===== config.mk =====
export PLATFORM = asap7
export DESIGN_NAME = clause_init_loader
export DESIGN_NICKNAME = d
export VERILOG_FILES = /design/src/rtl/bcp_pkg.sv /design/src/rtl/clause_init_buffer.sv /design/src/rtl/clause_init_loader.sv
export SDC_FILE = /design/constraint.sdc
export NUM_CORES = 1
export LEC_CHECK = 0
export BUFFER_PORTS_ARGS = -buffer_cell BUFx4_ASAP7_75t_R
export CORE_MARGIN = 1.2
export CORE_UTILIZATION = 60
export CORNER = TC
export DETAILED_ROUTE_END_ITERATION = 8
export PLACE_DENSITY = 0.8
export SLEW_MARGIN = 20
export SYNTH_ARGS = -nofsm -noshare
export SYNTH_HDL_FRONTEND = slang
export SYNTH_HIERARCHICAL = 1
export SYNTH_MINIMUM_KEEP_SIZE = 0
export SYNTH_SLANG_ARGS = --single-unit

===== constraint.sdc =====
# times in ps, capacitances in fF
create_clock -name clock -period 435 [get_ports clock]
set_clock_uncertainty 20 [all_clocks]
set_input_delay 65.25 -clock clock [delete_from_list [all_inputs] [get_ports clock]]
set_output_delay 65.25 -clock clock [all_outputs]
set_load 1 [all_outputs]

===== src/rtl/bcp_pkg.sv =====
// Shared definitions for the BCP clause initialization path.
// Holds the check-unit count, address width, the clause record layout and
// the loader state encoding used by clause_init_loader and its buffer.
package bcp_pkg;

  localparam int unsigned BCP_CHECK_NUM = 8;
  localparam int unsigned MEM_ADDR_W    = 3;
  localparam int unsigned REC_W         = 24;
  localparam int unsigned CNT_W         = 4;   // holds 0..BCP_CHECK_NUM
  localparam int unsigned TMO_W         = 8;

  // Clause record as carried on rec_data / initial_mem.
  typedef struct packed {
    logic [7:0] clause_type;
    logic [7:0] clause_mask;
    logic [7:0] clause_size;
  } clause_rec_t;

  typedef enum logic [2:0] {
    IDLE = 3'd0,
    FILL = 3'd1,
    REQ  = 3'd2,
    SEND = 3'd3,
    WAIT = 3'd4
  } loader_state_t;

  // Even parity (XOR reduction) of one record word.
  function automatic logic rec_parity(input clause_rec_t rec);
    return ^rec;
  endfunction

endpackage


===== src/rtl/clause_init_buffer.sv =====
// Eight-entry clause record store: indexed synchronous write, combinational
// read. Contents are not reset; every entry is written before it is read.
// Ports:
//   clock      - clock
//   wr_en      - write strobe
//   wr_addr    - write index 0..7
//   wr_data    - record to store
//   rd_addr    - read index 0..7
//   rd_data_c  - record at rd_addr (combinational)
module clause_init_buffer
  import bcp_pkg::*;
(
  input  logic                  clock,
  input  logic                  wr_en,
  input  logic [MEM_ADDR_W-1:0] wr_addr,
  input  logic [REC_W-1:0]      wr_data,
  input  logic [MEM_ADDR_W-1:0] rd_addr,
  output logic [REC_W-1:0]      rd_data_c
);

  clause_rec_t mem [BCP_CHECK_NUM];

  // Write port
  always_ff @(posedge clock) begin
    if (wr_en) begin
      mem[wr_addr] <= clause_rec_t'(wr_data);
    end
  end

  // Read port
  assign rd_data_c = REC_W'(mem[rd_addr]);

endmodule


===== src/rtl/clause_init_loader.sv =====
// Clause init loader: collects up to eight clause records from an upstream
// valid/ready stream, asks the BCP controller to enter its initial state,
// streams the records to check units 0..count-1, then waits (bounded by an
// 8-bit timeout) for initial_finish and reports done or error.
// Optional feature: define INIT_PARITY_EN to add the initial_parity output.
// Ports:
//   clock, reset          - clock; synchronous active-low reset
//   load_start            - opens a session (honoured in IDLE only)
//   rec_valid/rec_data/rec_last/rec_ready - upstream record stream
//   system_initial_signal - one-cycle initial-state request to BCP controller
//   initial_mem/addr/we   - record word, check-unit index, valid strobe
//   initial_finish        - BCP controller finished (honoured in WAIT only)
//   load_done/load_error  - one-cycle session result pulses
//   initial_parity        - (INIT_PARITY_EN) even parity of initial_mem
module clause_init_loader
  import bcp_pkg::*;
(
  input  logic                  clock,
  input  logic                  reset,
  input  logic                  load_start,
  input  logic                  rec_valid,
  input  logic [REC_W-1:0]      rec_data,
  input  logic                  rec_last,
  output logic                  rec_ready,
  output logic                  system_initial_signal,
  output logic [REC_W-1:0]      initial_mem,
  output logic [MEM_ADDR_W-1:0] initial_addr,
  output logic                  initial_we,
  input  logic                  initial_finish,
  output logic                  load_done,
  output logic                  load_error
`ifdef INIT_PARITY_EN
  ,
  output logic                  initial_parity
`endif
);

  // Last counter value before the timeout would reach 255.
  localparam logic [TMO_W-1:0] TMO_LAST = TMO_W'(254);

  loader_state_t         state_q, state_d;
  logic [CNT_W-1:0]      count_q, count_d;
  logic [MEM_ADDR_W-1:0] idx_q, idx_d;
  logic [TMO_W-1:0]      timeout_q, timeout_d;
  logic                  truncated_q, truncated_d;

  logic                  rec_ready_d;
  logic                  sis_d;
  logic [REC_W-1:0]      initial_mem_d;
  logic [MEM_ADDR_W-1:0] initial_addr_d;
  logic                  initial_we_d;
  logic                  load_done_d;
  logic                  load_error_d;

  logic                  xfer_c;
  logic [REC_W-1:0]      rd_data_c;

  assign xfer_c = (state_q == FILL) && rec_valid && rec_ready;

  // Record store; read index follows the next idx so initial_mem can be registered.
  clause_init_buffer u_buffer (
    .clock     (clock),
    .wr_en     (xfer_c),
    .wr_addr   (count_q[MEM_ADDR_W-1:0]),
    .wr_data   (rec_data),
    .rd_addr   (idx_d),
    .rd_data_c (rd_data_c)
  );

  // Next state, counters, and next values of the registered outputs
  always_comb begin
    state_d        = state_q;
    count_d        = count_q;
    idx_d          = idx_q;
    timeout_d      = timeout_q;
    truncated_d    = truncated_q;
    rec_ready_d    = 1'b0;
    sis_d          = 1'b0;
    initial_mem_d  = '0;
    initial_addr_d = '0;
    initial_we_d   = 1'b0;
    load_done_d    = 1'b0;
    load_error_d   = 1'b0;

    case (state_q)
      IDLE: begin
        count_d   = '0;
        idx_d     = '0;
        timeout_d = '0;
        if (load_start) begin
          state_d     = FILL;
          truncated_d = 1'b0;
        end
      end

      FILL: begin
        if (xfer_c) begin
          count_d = count_q + CNT_W'(1);
          if (rec_last) begin
            state_d = REQ;
          end else if (count_q == CNT_W'(BCP_CHECK_NUM - 1)) begin
            state_d     = REQ;
            truncated_d = 1'b1;
          end
        end
      end

      REQ: begin
        state_d = SEND;
        idx_d   = '0;
      end

      SEND: begin
        if ({1'b0, idx_q} == count_q - CNT_W'(1)) begin
          state_d   = WAIT;
          timeout_d = '0;
        end else begin
          idx_d = idx_q + MEM_ADDR_W'(1);
        end
      end

      WAIT: begin
        // initial_finish takes priority over an expiring timeout
        if (initial_finish) begin
          state_d      = IDLE;
          load_done_d  = !truncated_q;
          load_error_d = truncated_q;
        end else if (timeout_q == TMO_LAST) begin
          state_d      = IDLE;
          load_error_d = 1'b1;
        end else begin
          timeout_d = timeout_q + TMO_W'(1);
        end
      end

      default: state_d = IDLE;
    endcase

    rec_ready_d = (state_d == FILL) && (count_d < CNT_W'(BCP_CHECK_NUM));
    sis_d       = (state_d == REQ);
    if (state_d == SEND) begin
      initial_we_d   = 1'b1;
      initial_addr_d = idx_d;
      initial_mem_d  = rd_data_c;
    end
  end

  // State and output registers
  always_ff @(posedge clock) begin
    if (!reset) begin
      state_q               <= IDLE;
      count_q               <= '0;
      idx_q                 <= '0;
      timeout_q             <= '0;
      truncated_q           <= 1'b0;
      rec_ready             <= 1'b0;
      system_initial_signal <= 1'b0;
      initial_mem           <= '0;
      initial_addr          <= '0;
      initial_we            <= 1'b0;
      load_done             <= 1'b0;
      load_error            <= 1'b0;
    end else begin
      state_q               <= state_d;
      count_q               <= count_d;
      idx_q                 <= idx_d;
      timeout_q             <= timeout_d;
      truncated_q           <= truncated_d;
      rec_ready             <= rec_ready_d;
      system_initial_signal <= sis_d;
      initial_mem           <= initial_mem_d;
      initial_addr          <= initial_addr_d;
      initial_we            <= initial_we_d;
      load_done             <= load_done_d;
      load_error            <= load_error_d;
    end
  end

`ifdef INIT_PARITY_EN
  logic initial_parity_d;

  // Parity of the word being presented; zero when no word is presented
  always_comb begin
    initial_parity_d = 1'b0;
    if (initial_we_d) begin
      initial_parity_d = rec_parity(clause_rec_t'(initial_mem_d));
    end
  end

  always_ff @(posedge clock) begin
    if (!reset) begin
      initial_parity <= 1'b0;
    end else begin
      initial_parity <= initial_parity_d;
    end
  end
`endif

endmodule


* Yosys cells after proc, flatten, opt, wreduce, memory -nomap -nowiden
Memory sizes are Yosys's and may differ from the RTL's. A register that Yosys moved wholly into a read port is not among the register bits.
Index checks and enable logic that the tools add are counted.
** Operators by class
- Add/subtract/negate cells :: 4
- Order comparisons :: 1
- Equal/unequal tests :: 17
- Mux-type cells :: 26
- Reductions and logical operators :: 14
** Operator list (count)
- $mux 3 :: 8
- $mux 8 :: 3
- $pmux 8 s3 :: 1
- $pmux 3 s5 :: 1
- $eq 3x2->1 const B :: 4
- $ne 2x2->1 const B :: 5
- $mux 1 :: 9
- $add 8x1->8 const B :: 1
- $eq 8x8->1 const B :: 1
- $pmux 4 s2 :: 1
- $eq 3x1->1 const B :: 2
- $pmux 3 s2 :: 1
- $reduce_and 5->1 :: 1
- $add 4x1->4 const B :: 1
- $eq 3x4->1 :: 1
- $eq 4x3->1 const B :: 1
- $lt 4x4->1 const B :: 1
- $mux 4 :: 1
- $ne 2x1->1 const B :: 2
- $reduce_and 2->1 :: 2
- $reduce_and 4->1 :: 1
- $sub 4x1->4 const B :: 1
- $add 3x1->3 const B :: 1
- $eq 3x3->1 const B :: 1
- other kinds (8) :: 11
** Word-level totals
- Bits in registers :: 27
- RAM bits :: 192
- Input port bits :: 30
- Output and inout bits :: 32
- Memories kept :: 1
** Memories
- u_buffer.mem :: depth 8, bits a word 24, read ports 1, clocked after Yosys merged registers in 1, write ports 1, RTL line clause_init_buffer.sv:21 : clause_rec_t mem [BCP_CHECK_NUM];

* Depth between registers and ports, before layout
Gate-level depths: netlist of run 1.
- Depth after elaboration :: 8
- Gate-level depth with buffers :: 13
- Mapped depth without buffers :: 11

* Cells and area by module
Netlist of run 1, hierarchy kept.
** By module, submodules not included
- clause_init_buffer :: instances 1, cells an instance 974, area each 124.994 um^2, sequential area each 55.987 um^2
- clause_init_loader :: instances 1, cells an instance 256, area each 33.024 um^2, sequential area each 14.872 um^2

* Worst setup path after synthesis of run 1
No wires, ideal clock.
- Kind :: flip-flop to flip-flop
- From :: register count_q[2]
- To :: register initial_mem[15], read port of u_buffer.mem
- Setup time :: 5.0 ps
- Arrival :: 388.8 ps
- Required time :: 410.0 ps
- Setup slack :: 21.2 ps
- Cell stages (with the launch flop) :: 13
- Buffers on the path :: 1
- Clock period less this slack :: 413.8 ps
- Path through :: DFFHQNx1 INVx2 OR3x1 AO21x1 AO21x2 AND2x2 OA21x2 INVx2 NOR2x1 BUFx2 OA211x2 OR4x1 AND2x4
** RTL lines
- start: declaration :: RTL line clause_init_loader.sv:42 : logic [CNT_W-1:0] count_q, count_d;
- start signal: assignment :: RTL line clause_init_loader.sv:165 : count_q <= count_d;
- $sub 4x1->4 :: RTL line clause_init_loader.sv:114 : if ({1'b0, idx_q} == count_q - CNT_W'(1)) begin
- $eq 3x4->1 :: RTL line clause_init_loader.sv:114
- $mux 3 :: RTL line clause_init_loader.sv:114
- $pmux 3 s2 :: RTL line clause_init_loader.sv:85 : case (state_q)
- named net idx_d[0] :: RTL line clause_init_loader.sv:43 : logic [MEM_ADDR_W-1:0] idx_q, idx_d;
- end: declaration :: RTL line clause_init_loader.sv:26 : output logic [REC_W-1:0] initial_mem,
The timed path passes the listed nets, and every way through them passes these cells.
A chain may end at the register's enable or synchronous reset.

* Worst setup path in the final report of run 1
- From :: register count_q[2]
- To :: register initial_mem[13], read port of u_buffer.mem
Same word-level chain as after synthesis.

==> flow_summary.json, run 1 <==
{
  "min-delay-start": "initial_finish",
  "setup_slack_ps": 3.50,
  "rr_endpoint": "initial_mem[13]$_SDFF_PN0_",
  "worstPathArrival_ps": 500,
  "syn_nets": 1260,
  "crit_required_ps": 504,
  "wl_per_cell_microns": 1.85,
  "p_leak_nw": 173,
  "seq_area_frac_synth_pct": 44.8,
  "dr.pass1.iters": 4,
  "ir_worst_vdd_uv": 3340,
  "critical_path.cell_chain": "XNOR2x2, AND3x1, INVx1, AOI211x1, OR2x2, AND2x6, BUFx16f, OA211x2, OR4x1, AND2x2",
  "ff2ff_setup_slack_ps": 4,
  "diodes": 0,
  "cp_num_buf_inv": 2,
  "drt-initial-drc-count": 223,
  "pre_cts_ws_ps": -0.0983,
  "timing.fmax_mhz": 2320,
  "p_sw_share_pct": 21.6,
  "final-hold-violation-count": 0,
  "cts_made_buffers": 28,
  "worstSetupPathType": "reg -> reg",
  "p_int_mw": 1.09,
  "power_density_nw_per_um2": 7990,
  "place_hpwl_mm": 1.60,
  "grt_start_max_net_pins": 49,
  "cts-root-buf": "BUFx4",
  "htreeDepth": 1,
  "die_x_microns": 18.6,
  "postRouteWirelength_mm": 2.73,
  "drv_cap": 0,
  "initial_core_util_pct": 61.4,
  "nFillCells": 1359,
  "slew_headroom_pct": 69.4,
  "io_buffers": 61,
  "crit_path_end_kind": "flop",
  "drc": 0,
  "hold_depth": 4,
  "tightest_slew_ps": 97.8,
  "ys_warn_count": 33,
  "coreArea_sq_um": 257,
  "die_y_microns": 18.6,
  "dpl.cell_count": 1359,
  "crit_path_start_kind": "flop",
  "slowest_delay_ps": 67,
  "tritoncts": "built",
  "gp_congestion": 0.527,
  "clk_pin_slew_ps": 17,
  "worstRegToRegCells": 10,
  "seq_power_share_pct": 52.7,
  "finalCritPeriodShare_pct": 99.2,
  "nets": 1365,
  "layout.cells.non_filler": 1473,
  "synthCells": 1230,
  "vias_per_cell": 6.90,
  "p_sw_mw": 0.301,
  "cpLargestDelayFamily": "simple AND/OR/NAND/NOR gates",
  "netlist_area_sq_um": 158,
  "rows": 59,
  "multi_input_area_sq_um": 71.6,
  "setup_tns_ps": 0,
  "reg2reg_from": "count_q[2]$_SDFFE_PN0P_",
  "area_delta_synth_final_pct": 10.4,
  "seqCellArea_sq_um": 70.9,
  "final_util_pct": 67.8,
  "ios": 62,
  "vias": 10168,
  "combPwrFrac_pct": 10.7,
  "maxSlewViolCount": 0,
  "cts_buffer_depth": 3,
  "cp-startpoint": "count_q[2]$_SDFFE_PN0P_",
  "fin_crit_ps": 431,
  "grt_overflow": 0,
  "grt_first_pass_wirelength_mm": 4.45,
  "grt_pass1_vias": 9572,
  "clkPwrFrac_pct": 36.5,
  "min_to": "load_done$_SDFF_PN0_",
  "synth.avg_cell_area_sq_um": 0.128,
  "drive_gt1_share_pct": 28.0,
  "whs_ps": 6.74,
  "grt_usage_pct": 9.50,
  "clk_latency_ps": 100,
  "outcome": "complete, no violations",
  "slowest_stage": "DFFHQNx1",
  "hold_class": "in -> reg",
  "postRouteAntennaNets": 0,
  "cts_sinks": 243,
  "rsz0062_at_grt": "no",
  "ys_ff_latch": 243,
  "crit_fanout": 45,
  "synth_cell_types": 33,
  "setup_viol": 0,
  "die_area_sq_um": 347
}
registers in the layout, indices dropped and copies added (netlist names):
signal,count
load_error,1
state_q,3
initial_mem,24
count_q,4
truncated_q,1
u_buffer/mem,192
initial_addr,3
system_initial_signal,1
rec_ready,1
timeout_q,8
initial_we,1
idx_q,3
load_done,1
per-layer routing:
layer,GRT usage (%),wire [microns],up-vias
M1,-,-,4240
M2,23.2,1130,5421
M3,19.3,1300,441
M4,1.86,231,66
M5,1.91,65,0
M6,0,0,0
M7,0,0,-
Yosys cell counts (all sizes together):
cell	count	area share, %
NOR3	1	0.10
OR4	27	1.7
BUF	79	5.6
AND4	9	0.59
NOR2	205	11
AND3	18	1.0
AND5	1	0.074
DFFHQN	243	45
NAND2	105	5.8
OA211	103	7.6
AND2	38	2.4
OR3	8	0.44
OA21	18	1.2
AO221	8	0.76
XNOR2	2	0.21
AO31	1	0.15
AOI21	4	0.30
AO21	197	11
AOI211	2	0.22
INV	155	4.4
OAI21	1	0.074
OR2	5	0.28
layout by cell type (no fill, tap or decap), drive strengths merged:
| cell | instances |
|---|---|
| AO221 | 8 |
| NAND2 | 105 |
| AND5 | 1 |
| BUF | 204 |
| XNOR2 | 2 |
| AO31 | 1 |
| AND2 | 38 |
| AND4 | 9 |
| NOR2 | 205 |
| INV | 155 |
| OA21 | 18 |
| AND3 | 18 |
| OR4 | 27 |
| OA211 | 103 |
| AO21 | 197 |
| AOI21 | 4 |
| DFFHQN | 243 |
| AOI211 | 2 |
| NOR3 | 1 |
| OR2 | 5 |
| OR3 | 8 |
| OAI21 | 1 |
power by group through the flow:
stage                     combinational (mW)  clock [mW]  sequential, mW
after floorplan                        0.117           0           0.753
after global placement                 0.137           0           0.756
after detailed placement               0.139           0           0.756
after CTS                              0.149       0.514           0.735
after global routing                   0.157       0.535           0.735
final                                  0.149       0.509           0.735
cell families after synthesis:
kind of cell	Yosys count	share of synthesized area, %
XOR/XNOR	2	0.212
AND/OR/NAND/NOR	417	23.8
buffers and inverters	234	9.98
flip-flops	243	44.8
AO/OA/AOI/OAI	334	21.2
stage by stage:
stage / instance area [sq um] / power, mW
after floorplan: 158 / 0.870
after global placement: 162 / 0.893
after detailed placement: 162 / 0.895
after CTS: 174 / 1.40
after global routing: 175 / 1.43
final: 175 / 1.39
worst min-delay path, stage by stage:
cell and delay (ps):
BUFx2 15, BUFx4 24, BUFx2 19, AND3x1 15
worst max path at each step:
stage                                      end  slack (ps)  cells after the start
global route        initial_mem[17]$_SDFF_PN0_           2                     11
global placement    initial_mem[22]$_SDFF_PN0_           5                     12
finish              initial_mem[13]$_SDFF_PN0_           4                     10
floorplan           initial_mem[15]$_SDFF_PN0_          21                     12
CTS                 initial_mem[17]$_SDFF_PN0_           4                     13
detailed placement  initial_mem[22]$_SDFF_PN0_        -0.1                     12
repair_timing:
action,4_1_cts,5_1_grt
resized for setup,6,7
endpoints found under the hold margin,205,0
hold buffers,63,0
setup buffers,0,1
setup endpoints to repair,24,18
pin swaps,0,2
final cells by class:
class,instances,share of cell area [%]
clock buffers,50,3.96
inverters,155,3.94
multi-input cells,753,41.0
flip-flops and latches,243,40.6
well taps,118,1.97
repair buffers,154,8.49
Power figures use the tool's default switching activity.
==> run 2: changes to the inputs <==
Settings changed: CORE_UTILIZATION 60 to 55, PLACE_DENSITY 0.8 to 0.75.
Clock period 435 ps to 540 ps, I/O delays scaled along.
==> flow_summary.json, run 2 (synthesis results as in run 1) <==
{
  "initial_core_util_pct": 55.8,
  "wl_m2_mm": 1.15,
  "worstSetupPathType": "reg -> reg",
  "fin_crit_ps": 478,
  "route.m4.wl_microns": 201,
  "maxSlewViolCount": 0,
  "setup_tns_ps": 0,
  "rows": 62,
  "clk_pin_slew_ps": 17,
  "crit_fanout": 14,
  "regMostFlops": "u_buffer/mem",
  "area_delta_synth_final_pct": 7.65,
  "rsz0062_at_grt": "no",
  "grt_first_pass_wirelength_mm": 4.34,
  "setup_slack_ps": 62.1,
  "coreArea_sq_um": 283,
  "post_cts.repair.setup_buffers": 0,
  "outcome": "complete, no violations",
  "largest_register_ffs": 192,
  "hold_depth": 3,
  "ios": 62,
  "dr.pass1.iters": 4,
  "worstPathArrival_ps": 551,
  "timing.fmax_mhz": 2090,
  "biggestRegsByFlops": "u_buffer/mem x192, initial_mem x24, timeout_q x8",
  "io_buffers": 61,
  "die_x_microns": 19.4,
  "ir_worst_vdd_uv": 2300,
  "slew_headroom_pct": 41.6,
  "postRouteAntennaNets": 0,
  "cts_sinks": 243,
  "cts-resized-gates": 0,
  "htreeDepth": 1,
  "finalCritPeriodShare_pct": 88.5,
  "vias": 9923,
  "grt_overflow": 0,
  "hold_class": "in -> reg",
  "grt_pass1_vias": 9246,
  "final_cell_mix": "243 x DFFHQNx1, 205 x NOR2x1, 196 x AO21x1",
  "final_common_cell": "DFFHQNx1",
  "setup_viol": 0,
  "die_y_microns": 19.4,
  "wl_per_cell_microns": 1.87,
  "multi_input_area_sq_um": 71.4,
  "cts_made_buffers": 29,
  "clk_latency_ps": 101,
  "crit_path_start_kind": "flop",
  "crit_required_ps": 613,
  "dr_wl_m3_mm": 1.24,
  "crit_path_end_kind": "flop",
  "worstRegToRegCells": 11,
  "diodes": 0,
  "p_leak_nw": 164,
  "cts-root-buf": "BUFx4",
  "drv_cap": 0,
  "nets": 1320,
  "tritoncts": "built",
  "vias_per_cell": 6.93,
  "grt_start_max_net_pins": 74,
  "drive_gt1_share_pct": 25.2,
  "place_hpwl_mm": 1.58,
  "final-hold-violation-count": 0,
  "gp_congestion": 0.526,
  "grt_usage_pct": 8.66,
  "die_area_sq_um": 374,
  "power_density_nw_per_um2": 6640,
  "nFillCells": 1521,
  "postRouteWirelength_mm": 2.67,
  "drc": 0,
  "cts_buffer_depth": 3,
  "tightest_slew_ps": 187,
  "drt-initial-drc-count": 236,
  "p_total_mw": 1.13,
  "seqCellArea_sq_um": 70.9,
  "pre_cts_ws_ps": 70.9
}
==> run 2: path summary, 6_finish.rpt <==
kind	start	endpoint	slack [ps]
setup / recovery	count_q[2]$_SDFFE_PN0P_	initial_mem[22]$_SDFF_PN0_	62
hold / removal	rec_data[16]	u_buffer/mem[4][16]$_DFFE_PP_	11
setup reg to reg	count_q[2]$_SDFFE_PN0P_	initial_mem[22]$_SDFF_PN0_	62
hold reg to reg	truncated_q$_SDFFE_PN0P_	load_done$_SDFF_PN0_	42
==> run 2: timing repair <==
action	CTS	global route
setup endpoints to repair	0	0
hold endpoints to repair	202	0
hold buffers	32	0
==> run 2: metal layers <==
layer / GRT usage [%] / share of wire (%) / vias to the layer above
M1: - / - / 4147
M2: 21.1 / 43 / 5290
M5: 1.88 / 2.8 / 2
M3: 17.2 / 46 / 406
M7: 0 / 0 / -
M6: 0 / 0 / 0
M4: 1.94 / 7.5 / 78
==> run 2: layout make-up <==
class / count / share of cell area (%)
multi-input cells: 753 / 42.0
flip-flops and latches: 243 / 41.7
repair buffers: 108 / 6.04
clock buffers: 47 / 4.12
inverters: 155 / 4.05
well taps: 124 / 2.13
clock inverters: 1 / 0.0429
==> run 2: report_power, final <==
group | internal (mW) | switching (mW)
Sequential | 0.575 | 0.0171
Combinational | 0.0724 | 0.0429
Clock | 0.241 | 0.181
==> run 2: critical path, stage by stage, from the launching register on <==
cell,delay (ps)
DFFHQNx1,76
XNOR2x2,43
AND3x1,19
INVx1,13
AO21x2,31
AND4x2,41
OR2x2,28
NOR2x1,40
BUFx3,46
OA211x2,43
OR4x1,41
AND2x4,21
==> run 2: stage by stage <==
step	hold WS, ps	std cells	util (%)	area (sq um)
after floorplan	37.1	1230	-	158
after global placement	42.0	1351	56.8	161
after detailed placement	41.4	1351	56.8	161
after CTS	8.14	1431	60.1	170
after global routing	4.06	1431	60.1	170
final	10.9	1431	60.1	170
==> run 3: changes to the inputs <==
Settings changed: CELL_PAD_IN_SITES_DETAIL_PLACEMENT set to 1, CELL_PAD_IN_SITES_GLOBAL_PLACEMENT set to 1, CORE_UTILIZATION 55 to 53, PLACE_DENSITY 0.75 to 0.87.
Clock period 540 ps to 570 ps, I/O delays scaled along.
==> flow_summary.json, run 3 (synthesis results as in run 1) <==
{
  "largest_register_ffs": 192,
  "hold_depth": 2,
  "grt_pass1_vias": 9696,
  "finalCritPeriodShare_pct": 86.2,
  "cts_sinks": 243,
  "dr_wl_m3_mm": 1.32,
  "crit_required_ps": 641,
  "ff2ff_setup_slack_ps": 79,
  "clk_latency_ps": 99,
  "drv_cap": 0,
  "drc": 0,
  "grt_overflow": 0,
  "worstRegToRegCells": 11,
  "regMostFlops": "u_buffer/mem",
  "tightest_slew_ps": 197,
  "wl_per_cell_microns": 1.98,
  "place_hpwl_mm": 1.71,
  "initial_core_util_pct": 54.1,
  "clk_pin_slew_ps": 15,
  "dpl.cell_count": 1356,
  "grt_start_max_net_pins": 49,
  "timing.fmax_mhz": 2030,
  "crit_path_start_kind": "flop",
  "coreArea_sq_um": 292,
  "whs_ps": 5.20,
  "min-delay-start": "reset",
  "nFillCells": 2086,
  "rsz0062_at_grt": "no",
  "postRouteAntennaNets": 0,
  "cts_buffer_depth": 3,
  "drive_gt1_share_pct": 25.1,
  "setup_tns_ps": 0,
  "vias": 9874,
  "rows": 63,
  "dr.pass1.iters": 4,
  "final-hold-violation-count": 0,
  "crit_path_end_kind": "flop",
  "biggestRegsByFlops": "u_buffer/mem x192, initial_mem x24, timeout_q x8",
  "htreeDepth": 1,
  "maxSlewViolCount": 0,
  "ir_worst_vdd_uv": 2020,
  "fin_crit_ps": 491,
  "tritoncts": "built",
  "postRouteWirelength_mm": 2.83,
  "reg2reg_from": "count_q[1]$_SDFFE_PN0P_",
  "min_to": "rec_ready$_SDFF_PN0_",
  "slowest_stage": "DFFHQNx1",
  "drt-initial-drc-count": 256,
  "ios": 62,
  "io_buffers": 61,
  "crit_fanout": 27,
  "nets": 1318,
  "layout.cells.non_filler": 1430,
  "final_common_cell": "DFFHQNx1",
  "grt_usage_pct": 8.83,
  "cts_made_buffers": 29,
  "power_density_nw_per_um2": 6190,
  "grt_first_pass_wirelength_mm": 4.59,
  "vias_per_cell": 6.90,
  "wl_m2_mm": 1.24,
  "area_delta_synth_final_pct": 7.22,
  "critical_path.cell_chain": "XNOR2x1, OR3x1, OA21x2, AOI211x1, OR2x2, AND2x2, BUFx3, NAND2x1, OA211x2, OR4x1, AND2x4",
  "cts-resized-gates": 0,
  "final_cell_mix": "243 x DFFHQNx1, 205 x NOR2x1, 196 x AO21x1",
  "p_leak_nw": 163,
  "final_util_pct": 58.0,
  "slew_headroom_pct": 38.4,
  "outcome": "complete, no violations",
  "gp_congestion": 0.523,
  "diodes": 0,
  "cts-root-buf": "BUFx4",
  "slowest_delay_ps": 80,
  "worstPathArrival_ps": 563,
  "die_y_microns": 19.7,
  "setup_viol": 0,
  "die_area_sq_um": 387,
  "die_x_microns": 19.7,
  "cp-startpoint": "count_q[1]$_SDFFE_PN0P_",
  "worstSetupPathType": "reg -> reg",
  "rr_endpoint": "initial_mem[15]$_SDFF_PN0_",
  "hold_class": "in -> reg",
  "route.m4.wl_microns": 196
}
run 3: changes by cell type in the layout (fill, tap and decap cells not counted), sizes merged:
cell,before,now
BUF,155,152
run 3: layout make-up:
type | count | area (sq um) | area share [%]
Clock buffer | 46 | 6.49 | 3.83
Clock inverter | 1 | 0.0729 | 0.0430
Inverter | 155 | 6.88 | 4.06
Multi-Input combinational cell | 753 | 71.4 | 42.1
Sequential cell | 243 | 70.9 | 41.8
Tap cell | 126 | 3.67 | 2.17
Timing Repair Buffer | 106 | 10.1 | 5.94
run 3: repair_timing:
| item | in CTS | in global routing |
|---|---|---|
| setup buffers | 0 | 0 |
| hold endpoints to repair | 126 | 18 |
| hold buffers | 24 | 3 |
run 3: metal layers:
layer	GRT usage, %	vias up	share of wire, %
M6	0	0	0
M4	1.79	75	6.9
M1	-	4142	-
M7	0	-	0
M2	21.7	5336	44
M5	1.70	0	2.5
M3	17.7	321	47
run 3: critical path: cells and delay by family, from the launching register on:
family          cells  cell delay [ps]
xor+xnor            1               36
simple gates        6              189
buf+inv             1               58
compound gates      3               86
flops               1               80
run 3: how the worst max path moves through the flow:
stage,cells after the start,endpoint
3_3_place_gp,11,initial_mem[15]$_SDFF_PN0_
2_1_floorplan,12,initial_mem[15]$_SDFF_PN0_
6_report,11,initial_mem[15]$_SDFF_PN0_
5_1_grt,11,initial_mem[13]$_SDFF_PN0_
3_5_place_dp,11,initial_mem[15]$_SDFF_PN0_
4_1_cts,11,initial_mem[15]$_SDFF_PN0_
run 3: through the flow:
| step | power [mW] | worst slack [ps] | cell area, sq um |
|---|---|---|---|
| finish | 1.05 | 78.5 | 169 |
| floorplan | 0.664 | 156 | 158 |
| global placement | 0.681 | 94.5 | 161 |
| CTS | 1.05 | 81.8 | 169 |
| detailed placement | 0.683 | 88.5 | 161 |
| global route | 1.08 | 64.4 | 169 |
run 3: where the power goes:
group / switching (mW) / internal, mW / total, mW
sequential: 0.0164 / 0.545 / 0.561
combinational: 0.0409 / 0.0681 / 0.109
clock: 0.173 / 0.206 / 0.378
total: 0.230 / 0.819 / 1.05
